$ cat config.mk
export PLATFORM = asap7
export DESIGN_NAME = spi_slave_os
export DESIGN_NICKNAME = d
export VERILOG_FILES = /design/src/rtl/spi_pkg.sv /design/src/rtl/spi_sync.sv /design/src/rtl/spi_slave_os.sv
export SDC_FILE = /design/constraint.sdc
export NUM_CORES = 1
export LEC_CHECK = 0
export ABC_CLOCK_PERIOD_IN_PS = 230
export BUFFER_PORTS_ARGS = -buffer_cell BUFx2_ASAP7_75t_R
export CORE_ASPECT_RATIO = 1.25
export CORE_UTILIZATION = 52
export CORNER = TC
export DETAILED_ROUTE_END_ITERATION = 6
export PLACE_DENSITY = 0.79
export SLEW_MARGIN = 20
export SYNTH_ARGS = -nofsm -noshare
export SYNTH_HDL_FRONTEND = slang
export SYNTH_SLANG_ARGS = --single-unit
$ cat constraint.sdc
# times in ps, capacitances in fF
create_clock -name clk -period 230 [get_ports clk]
set_input_delay 46 -clock clk [delete_from_list [all_inputs] [get_ports clk]]
set_output_delay 46 -clock clk [all_outputs]
set_load 0.5 [all_outputs]
$ cat src/rtl/spi_pkg.sv
// spi_pkg: shared FSM state, SPI mode encodings and default word width.
package spi_pkg;
  typedef enum logic [1:0] {IDLE, ACTIVE, WAIT_DESEL} state_e;
  localparam logic [1:0] MODE0 = 2'b00;
  localparam logic [1:0] MODE1 = 2'b01;
  localparam logic [1:0] MODE2 = 2'b10;
  localparam logic [1:0] MODE3 = 2'b11;
  localparam int DEFAULT_WIDTH = 8;
endpackage

$ cat src/rtl/spi_sync.sv
// spi_sync: multi-flop single-bit synchroniser into the clk domain.
module spi_sync #(
  parameter int STAGES = 2
) (
  input  logic clk,
  input  logic din,
  output logic dout
);
  logic [STAGES-1:0] sync_q, sync_d;
  always_comb sync_d = {sync_q[STAGES-2:0], din};
  always_ff @(posedge clk) sync_q <= sync_d;
  assign dout = sync_q[STAGES-1];
endmodule

$ cat src/rtl/spi_slave_os.sv
// spi_slave_os: oversampling SPI slave, all CPOL/CPHA modes, MSB-first, one-word tx buffer.
module spi_slave_os
  import spi_pkg::*;
#(
  parameter int WIDTH       = DEFAULT_WIDTH,
  parameter int SYNC_STAGES = 2
) (
  input  logic             clk,
  input  logic             reset,
  input  logic             cpol,
  input  logic             cpha,
  input  logic             sclk,
  input  logic             cs_n,
  input  logic             mosi,
  output logic             miso,
  input  logic [WIDTH-1:0] tx_data,
  input  logic             tx_load,
  output logic             tx_ready,
  output logic [WIDTH-1:0] rx_data,
  output logic             rx_valid,
  output logic             busy,
  output logic             underrun
);
  localparam int CW = $clog2(WIDTH + 1);
  state_e state_q, state_d;
  logic sclk_s, cs_s, mosi_s, sclk_p_q, cs_p_q;
  logic cpol_q, cpol_d, cpha_q, cpha_d, miso_q, miso_d, need_q, need_d;
  logic zload_q, zload_d, under_q, under_d, rxv_q, rxv_d, bufv_q, bufv_d;
  logic [CW-1:0] cnt_q, cnt_d;
  logic [WIDTH-1:0] so_q, so_d, rsh_q, rsh_d, rxd_q, rxd_d, buf_q, buf_d, word, rx_next;
  logic sedge, lead, trail, cs_fall, start, run, samp, shft, word_end, load, accept, consume;

  spi_sync #(.STAGES(SYNC_STAGES)) u_sclk (.clk(clk), .din(sclk), .dout(sclk_s));
  spi_sync #(.STAGES(SYNC_STAGES)) u_cs   (.clk(clk), .din(cs_n), .dout(cs_s));
  spi_sync #(.STAGES(SYNC_STAGES)) u_mosi (.clk(clk), .din(mosi), .dout(mosi_s));

  always_ff @(posedge clk) begin
    sclk_p_q <= sclk_s;
    cs_p_q   <= cs_s;
  end

  always_ff @(posedge clk)
    state_q <= reset ? (cs_s ? IDLE : WAIT_DESEL) : state_d;

  always_comb
    state_d = (state_q == IDLE) ? (cs_fall ? ACTIVE : IDLE) : (cs_s ? IDLE : state_q);

  always_comb begin
    busy     = state_q == ACTIVE;
    miso     = miso_q;
    tx_ready = ~bufv_q;
    rx_data  = rxd_q;
    rx_valid = rxv_q;
    underrun = under_q;
  end

  // A word's shift-out is loaded on its first driving edge; the underrun flag waits for
  // that word's first sample so a trailing edge after the frame's last word is harmless.
  always_comb begin
    sedge    = sclk_s ^ sclk_p_q;
    lead     = sedge & (sclk_s != cpol_q);
    trail    = sedge & (sclk_s == cpol_q);
    cs_fall  = cs_p_q & ~cs_s;
    start    = (state_q == IDLE) & cs_fall;
    run      = (state_q == ACTIVE) & ~cs_s;
    samp     = run & (cpha_q ? trail : lead);
    shft     = run & (cpha_q ? lead : trail);
    word_end = samp & (cnt_q == CW'(WIDTH - 1));
    load     = (start & ~cpha) | (shft & need_q);
    word     = bufv_q ? buf_q : '0;
    accept   = tx_load & ~bufv_q;
    consume  = load & bufv_q;
    rx_next  = {rsh_q[WIDTH-2:0], mosi_s};
    cpol_d   = start ? cpol : cpol_q;
    cpha_d   = start ? cpha : cpha_q;
    so_d     = load ? word << 1 : shft ? so_q << 1 : so_q;
    miso_d   = load ? word[WIDTH-1] : shft ? so_q[WIDTH-1] : run ? miso_q : 1'b0;
    need_d   = start ? cpha : run ? (word_end | (need_q & ~shft)) : 1'b0;
    zload_d  = load ? ~bufv_q : (run & ~samp) ? zload_q : 1'b0;
    under_d  = under_q | (samp & zload_q);
    cnt_d    = ~run ? '0 : word_end ? '0 : samp ? cnt_q + 1'b1 : cnt_q;
    rsh_d    = samp ? rx_next : rsh_q;
    rxd_d    = word_end ? rx_next : rxd_q;
    rxv_d    = word_end;
    buf_d    = accept ? tx_data : buf_q;
    bufv_d   = accept | (bufv_q & ~consume);
  end

  always_ff @(posedge clk) begin
    if (reset) begin
      cpol_q  <= 1'b0;
      cpha_q  <= 1'b0;
      miso_q  <= 1'b0;
      need_q  <= 1'b0;
      zload_q <= 1'b0;
      under_q <= 1'b0;
      rxv_q   <= 1'b0;
      bufv_q  <= 1'b0;
      cnt_q   <= '0;
      so_q    <= '0;
      rsh_q   <= '0;
      rxd_q   <= '0;
      buf_q   <= '0;
    end else begin
      cpol_q  <= cpol_d;
      cpha_q  <= cpha_d;
      miso_q  <= miso_d;
      need_q  <= need_d;
      zload_q <= zload_d;
      under_q <= under_d;
      rxv_q   <= rxv_d;
      bufv_q  <= bufv_d;
      cnt_q   <= cnt_d;
      so_q    <= so_d;
      rsh_q   <= rsh_d;
      rxd_q   <= rxd_d;
      buf_q   <= buf_d;
    end
  end
endmodule

==> results of run 1 <==
==> where the power goes <==
group | switching, mW | internal [mW]
combinational | 0.0249 | 0.0318
clock | 0.0832 | 0.0665
sequential | 0.00798 | 0.274
==> cells in the mapped netlist (all sizes together) <==
| master | count |
|---|---|
| NOR2 | 6 |
| XNOR2 | 1 |
| OA211 | 31 |
| AOI211 | 8 |
| OA21 | 3 |
| AOI221 | 1 |
| DFFHQN | 52 |
| OR2 | 10 |
| INV | 36 |
| NOR3 | 1 |
| AOI21 | 3 |
| AO21 | 8 |
| OAI21 | 2 |
| AOI22 | 1 |
| OR3 | 13 |
| AND2 | 5 |
| AND3 | 6 |
| AO33 | 1 |
| XOR2 | 2 |
| NAND2 | 26 |
| AO211 | 2 |
| AND5 | 1 |
| AO32 | 2 |
| BUF | 11 |
| OR4 | 2 |
==> flip-flops by register name (all words and copies together), names as in the netlist, 2 cells and up <==
name,count
so_q,7
rsh_q,7
rx_data,8
u_mosi.sync_q,2
u_cs.sync_q,2
u_sclk.sync_q,2
cnt_q,4
state_q,2
buf_q,8
==> logic make-up (layout without fill, tap and decap cells) <==
logic type	after synthesis	after routing
buf+inv	47	111
simple gates	70	70
compound gates	62	62
flops	52	52
xor+xnor	3	3
==> per-layer routing <==
metal | GRT usage, % | part of all wire (%) | up-vias
M1 | - | - | 919
M2 | 12.27 | 36 | 1139
M3 | 14.84 | 54 | 71
M4 | 2.981 | 7.6 | 14
M5 | 1.978 | 2.2 | 0
M6 | 0 | 0 | 0
M7 | 0 | 0 | -
==> cell type report <==
cell class                      instances  area [um^2]  share of cell area [%]
Clock buffer                            8       0.8894                   2.217
Inverter                               36        1.604                   3.999
Multi-Input combinational cell        135        14.93                   37.22
Sequential cell                        52        15.16                   37.80
Tap cell                               64        1.866                   4.653
Timing Repair Buffer                   67        5.657                   14.10
==> stage by stage <==
stage	cell area [um^2]	utilization (%)	setup TNS (ps)	instances	power (mW)
3_3_place_gp	37.81	62.33	-447.3	340	0.3442
3_5_place_dp	37.81	62.33	-539.3	340	0.3450
6_report	40.11	66.13	-703.7	362	0.4888
2_1_floorplan	32.57	-	-294.6	234	0.3296
5_1_grt	40.11	66.13	-911.2	362	0.4993
4_1_cts	39.51	65.14	-655.6	358	0.4872
==> critical path, stage by stage, from the launching register on <==
cell and delay [ps]:
DFFHQNx1 72, XOR2x2 38, OR3x1 33, AO21x2 33
BUFx6f 23, XOR2x2 32, AND2x2 19
==> worst paths after layout <==
check | cells after the start | endpoint | from | slack, ps
hold reg to reg | 1 | u_mosi.sync_q[1]$_DFF_P_ | u_mosi.sync_q[0]$_DFF_P_ | 34
hold / removal | 3 | bufv_q$_SDFF_PP0_ | tx_load | 9
setup / recovery | 6 | cnt_q[0]$_SDFFE_PP0P_ | cpha_q$_SDFFE_PP0P_ | -31
setup reg to reg | 6 | cnt_q[0]$_SDFFE_PP0P_ | cpha_q$_SDFFE_PP0P_ | -31
==> repair_timing <==
item / CTS / global route
endpoints found under the hold margin: 3 / 0
setup buffers: 3 / 4
resized for setup: 3 / 5
setup endpoints to repair: 31 / 33
cloned: 1 / 0
pin swaps: 16 / 15
hold buffers: 6 / 0
==> impl_metrics.toml, run 1 <==
[place]
io_buffers = 28
dp_hpwl_um = 370.5
dp_slack_ps = -25.72
gp_congestion = 0.5156

[timing]
holdWs_ps = 8.949
finClkSkew_ps = 6.976
rsz0062_at_grt = "yes"
relSlewSlack_pct = 78.74
hold_violations = 0
min_period_ps = 261.2
setup_ws_ps = -31.20
setup_viol = 32
max_freq_mhz = 3829
slew_viol_final = 0
worstMarginPinSlew_ps = 68.03
finalCritPeriodShare_pct = 113.6

[critical_path]
crit_path_end_kind = "flop"
worstPathRequired_ps = 277
start_kind = "flop"
path_max_fanout = 5
cp.arrival_ps = 308
path_class = "flop to flop"

[global_routing]
grt_pass1_wl_um = 860
overflow = 0
grt_max_degree = 17
grt_pass1_vias = 2150
grtUsageTotal_pct = 6.640

[drt]
wl_m2_um = 179
dr_wl_m3_um = 270
avgRoutedWirePerCell_um = 1.376
drt-total-wl_um = 498
num_vias = 2143
routed_via_density = 5.920
drtIter0Drc = 69
ant_nets = 0
route.detailed.drc = 0
routed-wl-m4_um = 38
first_pass_iters = 2

[synth]
synth_compound_area_share_pct = 23.99
ys_types = 31
synthesis.nets = 250
synth_seq_cells = 52
syn_area_per_cell_um2 = 0.1389
synth_top_area_share_pct = 46.64
synth_cells = 234
synth_comb_area_leader = "compound AO/OA/AOI/OAI gates"
ys_seq_area_share_pct = 46.64
ys.warnings.count = 1
synth_xor_area_share_pct = 1.525
yosysTopAreaCell = "DFFHQNx1"
synth_fa_ha_area_share_pct = 0
syn-cell-area_um2 = 32.51
synth_area_leaders = "DFFHQNx1 (47%), OA211x2 (11%), NAND2x1 (6.7%)"
synthSimpleGateAreaFrac_pct = 19.78

[pwr]
ir_drop_mv = 2.989
p_per_area_nw_per_um2 = 12190
p_leak_nw = 38.71

[cells_and_area]
final_cell_mix = "DFFHQNx1 (52), BUFx2 (39), INVx1 (34)"
drive_gt1_share_pct = 45.30
area_growth_pct = 23.36
nFillCells = 302
n_antenna_cell = 0
nNetsFinal = 313
mostFrequentLayoutCell = "DFFHQNx1"

[run]
drv_cap = 0

[floorplan]
initial_core_util_pct = 53.60
dieArea_um2 = 98.34
rows = 32
ios = 29
core-area_um2 = 60.65
die_w_um = 9.072
fp.dieH_um = 10.84

[clocking]
path_clk_slew_ps = 44
cts_tree = "built"
clk_latency_ps = 59
htreeDepth = 2
cts_sinks = 52
clk_path_buf_depth = 2
cts_made_buffers = 5
root_buffer = "BUFx2"

[status]
status = "complete, but fails checks"
violations = "setup timing"

[worst_hold_path]
hold_path.class = "input pin to flop"
Note: power is estimated with default switching activity, not from simulation.
==> inputs of run 2 (changes only) <==
--- a/config.mk
+++ b/config.mk
@@ -5,13 +5,14 @@
 export SDC_FILE = /design/constraint.sdc
 export NUM_CORES = 1
 export LEC_CHECK = 0
+export ABC_AREA = 1
 export ABC_CLOCK_PERIOD_IN_PS = 230
 export BUFFER_PORTS_ARGS = -buffer_cell BUFx2_ASAP7_75t_R
-export CORE_ASPECT_RATIO = 1.25
-export CORE_UTILIZATION = 52
+export CORE_UTILIZATION = 53
 export CORNER = TC
 export DETAILED_ROUTE_END_ITERATION = 6
-export PLACE_DENSITY = 0.79
+export GPL_TIMING_DRIVEN = 0
+export PLACE_DENSITY = 0.8
 export SLEW_MARGIN = 20
 export SYNTH_ARGS = -nofsm -noshare
 export SYNTH_HDL_FRONTEND = slang
==> run 2 against run 1 <==
The run still ends with setup timing unresolved. Largest cell class is now multi-input combinational cells. Sequential share of layout area is 0.96 points lower. Critical endpoint is now rx_data[4]$_SDFFE_PP0P_. Clock power is 22% lower. Count of clock-buffer cells in the layout is 1 lower.
==> impl_metrics.toml, run 2 <==
[timing]
relSlewSlack_pct = 81.15
min_period_ps = 264.9
max_freq_mhz = 3775
slew_viol_final = 0
finClkSkew_ps = 5.922
setup_ws_ps = -34.89
finalCritPeriodShare_pct = 115.2
hold_violations = 0
rsz0062_at_grt = "yes"
worstMarginPinSlew_ps = 60.33
setup_viol = 32

[drt]
routed_via_density = 6.005
wl_m2_um = 210
drtIter0Drc = 21
ant_nets = 0
route.detailed.drc = 0
avgRoutedWirePerCell_um = 1.392
num_vias = 2204
first_pass_iters = 2
dr_wl_m3_um = 241
drt-total-wl_um = 511
routed-wl-m4_um = 43

[clocking]
clk_path_buf_depth = 2
path_clk_slew_ps = 46
cts_tree = "built"
clk_latency_ps = 58
htreeDepth = 2
root_buffer = "BUFx2"
cts_made_buffers = 5
cts_sinks = 52

[pwr]
p_leak_nw = 38.61
clkPwrFrac_pct = 25.3
p_int_mw = 0.3392
ir_drop_mv = 2.664
netSwitchingPower_mw = 0.1225
p_seq_share_pct = 60.9
power.total_mw = 0.4617
p_per_area_nw_per_um2 = 11220
pwr-share-comb_pct = 13.8
switching_share_pct = 26.53

[synth]
ys_seq_area_share_pct = 44.43
synth_top_area_share_pct = 44.43
synth-async-reset-ratio_pct = 0
synth_seq_cells = 52
ys.warnings.count = 1
synth_area_leaders = "DFFHQNx1 (44%), AOI21x1 (7.9%), AO21x1 (5.4%)"
synth_most_common_cell = "DFFHQNx1"
synth_fa_ha_area_share_pct = 0
synthesis.nets = 270
yosysTopAreaCell = "DFFHQNx1"
syn-cell-area_um2 = 34.13
syn_area_per_cell_um2 = 0.1344
synth_cells = 254
synth_compound_area_share_pct = 23.49
synthSimpleGateAreaFrac_pct = 21.57
synthFlopType = "DFFHQNx1"
synth_comb_area_leader = "compound AO/OA/AOI/OAI gates"
ys_types = 28
synth_xor_area_share_pct = 2.349
ys_top_cells_by_count = "DFFHQNx1 (52), INVx1 (38), AOI21x1 (23)"

[floorplan]
initial_core_util_pct = 54.54
rows = 29
ios = 29
die_w_um = 10.02
fp.dieH_um = 10.02
dieArea_um2 = 100.5
core-area_um2 = 62.58

[status]
status = "complete, but fails checks"
violations = "setup timing"

[place]
io_buffers = 28
dp_slack_ps = -52.09
dp_cells = 340
dp_hpwl_um = 372
dpl_cell_area_um2 = 37.86
gp_congestion = 0.5021

[global_routing]
grt_pass1_vias = 2011
grtUsageTotal_pct = 6.586
grt_pass1_wl_um = 860
overflow = 0
grt_max_degree = 16

[cells_and_area]
area_growth_pct = 20.59
final_area_um2 = 41.16
n_antenna_cell = 0
final_cell_mix = "DFFHQNx1 (52), BUFx2 (46), INVx1 (38)"
nNetsFinal = 324
mostFrequentLayoutCell = "DFFHQNx1"
drive_gt1_share_pct = 38.83
fin_util_pct = 65.77
instances_no_fill = 367

[critical_path]
critPathTopFamily = "simple AND/OR/NAND/NOR gates"
cpMaxStageDelayCell = "DFFHQNx1"
cp.arrival_ps = 310
crit_path_end_kind = "flop"
start_kind = "flop"
worstPathRequired_ps = 275
path_cells = "XOR2x2 -> AO21x1 -> AND3x4 -> NAND2x2 -> BUFx6f -> AND2x4 -> NOR2x1"
path_buf_inv = 1
path_max_fanout = 8
slowest_delay_ps = 73
path_class = "flop to flop"

[run]
drv_cap = 0

[worst_hold_path]
hold_path.class = "input pin to flop"
## run 2: cell count changes in the layout (fill, tap and decap cells not counted), moves of 7 or more
cell | before | now
BUFx2 | 39 | 46
AOI21x1 | 3 | 23
NOR2x2 | 1 | 9
NAND2x1 | 25 | 18
AOI211x1 | 8 | 0
OR3x1 | 13 | 1
AO21x1 | 6 | 21
OA211x2 | 31 | 10
NOR2x1 | 5 | 16
BUFx3 | 28 | 8
OAI21x1 | 2 | 10
OR2x2 | 8 | 0
## run 2: worst paths after layout
path | startpoint | endpoint | slack (ps) | depth (start not counted)
hold / removal | cpha | need_q$_SDFF_PP0_ | 8 | 3
setup / recovery | u_sclk.sync_q[1]$_DFF_P_ | rx_data[4]$_SDFFE_PP0P_ | -35 | 7
hold reg to reg | u_cs.sync_q[0]$_DFF_P_ | u_cs.sync_q[1]$_DFF_P_ | 38 | 1
setup reg to reg | u_sclk.sync_q[1]$_DFF_P_ | rx_data[4]$_SDFFE_PP0P_ | -35 | 7
## run 2: what timing repair did
item | 4_1_cts | 5_1_grt
pin swaps | 11 | 14
endpoints found under the hold margin | 3 | 0
setup endpoints to repair | 41 | 33
gates resized for setup | 12 | 9
hold buffers | 6 | 0
cloned | 0 | 1
setup buffers | 10 | 2
## run 2: final cells by class
| type | instances | area, um^2 |
|---|---|---|
| Fill cell | 340 | 21.42 |
| Multi-Input combinational cell | 152 | 16.88 |
| Sequential cell | 52 | 15.16 |
| Timing Repair Buffer | 47 | 3.951 |
| Inverter | 41 | 1.895 |
| Tap cell | 58 | 1.691 |
| Buffer | 9 | 0.9623 |
| Clock buffer | 7 | 0.5103 |
| Clock inverter | 1 | 0.1021 |
## run 2: power groups by stage
stage                     clock (mW)  combinational [mW]  sequential, mW
final                          0.117              0.0636           0.281
after global routing           0.124              0.0668           0.282
after CTS                      0.118              0.0628           0.282
after detailed placement           0              0.0558           0.294
after global placement             0              0.0552           0.294
after floorplan                    0              0.0464           0.293
## run 2: per-stage QoR
| step | hold WS, ps | TNS, ps |
|---|---|---|
| after floorplan | 35.39 | -661.5 |
| after global placement | 42.58 | -1099 |
| after detailed placement | 43.28 | -1147 |
| after CTS | 6.911 | -861.3 |
| after global routing | 6.036 | -1084 |
| final | 8.247 | -827.5 |
## run 2: routing by layer
layer	vias up	part of all wire, %	GRT usage [%]
M7	-	0	0
M6	0	0	0
M5	0	2.9	2.000
M4	19	8.4	2.776
M3	100	47	12.76
M2	1168	41	14.62
M1	917	-	-
## run 2: cells by family (layout without fill, tap and decap cells)
logic type | after synthesis | after routing
flops | 52 | 52
buf+inv | 50 | 105
simple gates | 72 | 72
compound gates | 75 | 75
xor+xnor | 5 | 5
## run 2: worst min-delay path, cell delays in order
cell and delay (ps):
BUFx2 18, AOI22x1 12, AOI21x1 10
==> inputs of run 3 (changes only) <==
--- a/config.mk
+++ b/config.mk
@@ -8,11 +8,13 @@
 export ABC_AREA = 1
 export ABC_CLOCK_PERIOD_IN_PS = 230
 export BUFFER_PORTS_ARGS = -buffer_cell BUFx2_ASAP7_75t_R
+export CORE_ASPECT_RATIO = 1.75
+export CORE_MARGIN = 1.2
 export CORE_UTILIZATION = 53
 export CORNER = TC
 export DETAILED_ROUTE_END_ITERATION = 6
 export GPL_TIMING_DRIVEN = 0
-export PLACE_DENSITY = 0.8
+export PLACE_DENSITY = 0.86
 export SLEW_MARGIN = 20
 export SYNTH_ARGS = -nofsm -noshare
 export SYNTH_HDL_FRONTEND = slang
==> run 3 against run 2 <==
The flow still finishes with violations (setup timing). Combinational power grew 6.8%. Die area rose by 9.7%. Routed wire length grew 9.0%.
==> impl_metrics.toml, run 3 (synthesis gave the netlist of run 2 again) <==
[global_routing]
grt_pass1_wl_um = 955
grt_pass1_vias = 2180
grt_max_degree = 19
overflow = 0
grtUsageTotal_pct = 6.900

[timing]
min_period_ps = 270.4
finalSetupTns_ps = -1005
slew_viol_final = 0
worstMarginPinSlew_ps = 63.42
setup_ws_ps = -40.35
relSlewSlack_pct = 80.18
holdWs_ps = 2.249
finalCritPeriodShare_pct = 117.5
hold_violations = 0
max_freq_mhz = 3699
setup_viol = 33
rsz0062_at_grt = "yes"
finClkSkew_ps = 8.096

[status]
status = "complete, but fails checks"
violations = "setup timing"

[drt]
drt-total-wl_um = 557
avgRoutedWirePerCell_um = 1.414
routed_via_density = 5.558
drtIter0Drc = 10
num_vias = 2190
ant_nets = 0
first_pass_iters = 2
route.detailed.drc = 0

[place]
dpl_cell_area_um2 = 38.39
dp_hpwl_um = 384.7
io_buffers = 28
gp_congestion = 0.4846

[clocking]
cts_tree = "built"
path_clk_slew_ps = 52
clk_latency_ps = 62
root_buffer = "BUFx2"
htreeDepth = 2
cts_made_buffers = 5
cts_sinks = 52
clk_path_buf_depth = 2

[floorplan]
dieArea_um2 = 110.2
fp.dieH_um = 13.02
die_w_um = 8.466
rows = 38
initial_core_util_pct = 55.50
ios = 29
core-area_um2 = 61.50

[pwr]
ir_drop_mv = 3.574
clkPwrFrac_pct = 32.6
p_per_area_nw_per_um2 = 12100
switching_share_pct = 26.57
netSwitchingPower_mw = 0.1376
p_int_mw = 0.3804
p_leak_nw = 39.38
p_seq_share_pct = 54.3
pwr-share-comb_pct = 13.1

[cells_and_area]
seq_area_um2 = 15.16
mostFrequentLayoutCell = "DFFHQNx1"
final_area_um2 = 42.82
nFillCells = 304
final_cell_mix = "DFFHQNx1 (52), BUFx2 (45), INVx1 (37)"
n_antenna_cell = 0
drive_gt1_share_pct = 41.51
multi_input_area_um2 = 16.74
nNetsFinal = 333
area_growth_pct = 25.46

[run]
drv_cap = 0

[critical_path]
worstPathRequired_ps = 280
path_class = "flop to flop"
cp.arrival_ps = 321
path_max_fanout = 6
crit_path_end_kind = "flop"
start_kind = "flop"

[worst_hold_path]
hold_path.class = "input pin to flop"
run 3: cell count changes in the layout (fill, tap and decap cells not counted), moves of 2 or more:
cell	change
AND2x2	+7
BUFx3	+8
INVx6	+2
INVx5	-2
NAND2x2	+4
AND2x4	-7
NAND2x1	-3
run 3: routing by layer:
layer	track usage [%]	wire length (um)	up-vias
M2	11.82	182	1156
M3	16.62	321	84
M6	0	0	0
M4	2.481	38	14
M7	0	0	-
M1	-	-	936
M5	2.168	15	0
run 3: area by class of cell:
| cell class | instances | share of cell area [%] |
|---|---|---|
| buffer | 9 | 2.247 |
| clock inverter | 2 | 1.021 |
| inverter | 41 | 4.494 |
| clock buffer | 6 | 1.873 |
| sequential | 52 | 35.41 |
| tap | 76 | 5.175 |
| multi-input combinational | 153 | 39.09 |
| timing repair buffer | 55 | 10.69 |
run 3: final timing paths:
kind         slack, ps                     start                      end  cells after the start
min                  2                   tx_load        bufv_q$_SDFF_PP0_                      3
min reg2reg         35    u_cs.sync_q[0]$_DFF_P_   u_cs.sync_q[1]$_DFF_P_                      1
max                -40  u_sclk.sync_q[1]$_DFF_P_  rx_data[3]$_SDFFE_PP0P_                      7
max reg2reg        -40  u_sclk.sync_q[1]$_DFF_P_  rx_data[3]$_SDFFE_PP0P_                      7
run 3: what timing repair did:
item,in CTS,in global routing
gates resized for setup,17,1
gates cloned,2,0
pin swaps,33,16
setup endpoints to repair,41,35
setup buffers,12,7
endpoints found under the hold margin,4,0
hold buffers,7,0
run 3: metrics by stage:
| step | cells | total power, mW | worst slack (ps) | utilization, % |
|---|---|---|---|---|
| after global routing | 394 | 0.5302 | -48.39 | 69.63 |
| after floorplan | 254 | 0.3394 | -34.90 | - |
| after CTS | 387 | 0.5160 | -39.24 | 68.59 |
| after global placement | 358 | 0.3487 | -48.75 | 62.42 |
| after detailed placement | 358 | 0.3494 | -51.00 | 62.42 |
| final | 394 | 0.5180 | -40.35 | 69.63 |
run 3: critical path, stage by stage, from the launching register on:
cell      delay (ps)
DFFHQNx1          74
XNOR2x2           44
AO21x1            27
AND3x4            32
NAND2x2           26
BUFx6f            28
OAI21x1           14
NOR2x2            12
run 3: power by group through the flow:
| stage | combinational [mW] | sequential (mW) | clock (mW) |
|---|---|---|---|
| global route | 0.0711 | 0.282 | 0.177 |
| CTS | 0.0646 | 0.281 | 0.170 |
| detailed placement | 0.0557 | 0.294 | 0 |
| finish | 0.0679 | 0.281 | 0.169 |
| global placement | 0.0551 | 0.294 | 0 |
| floorplan | 0.0464 | 0.293 | 0 |
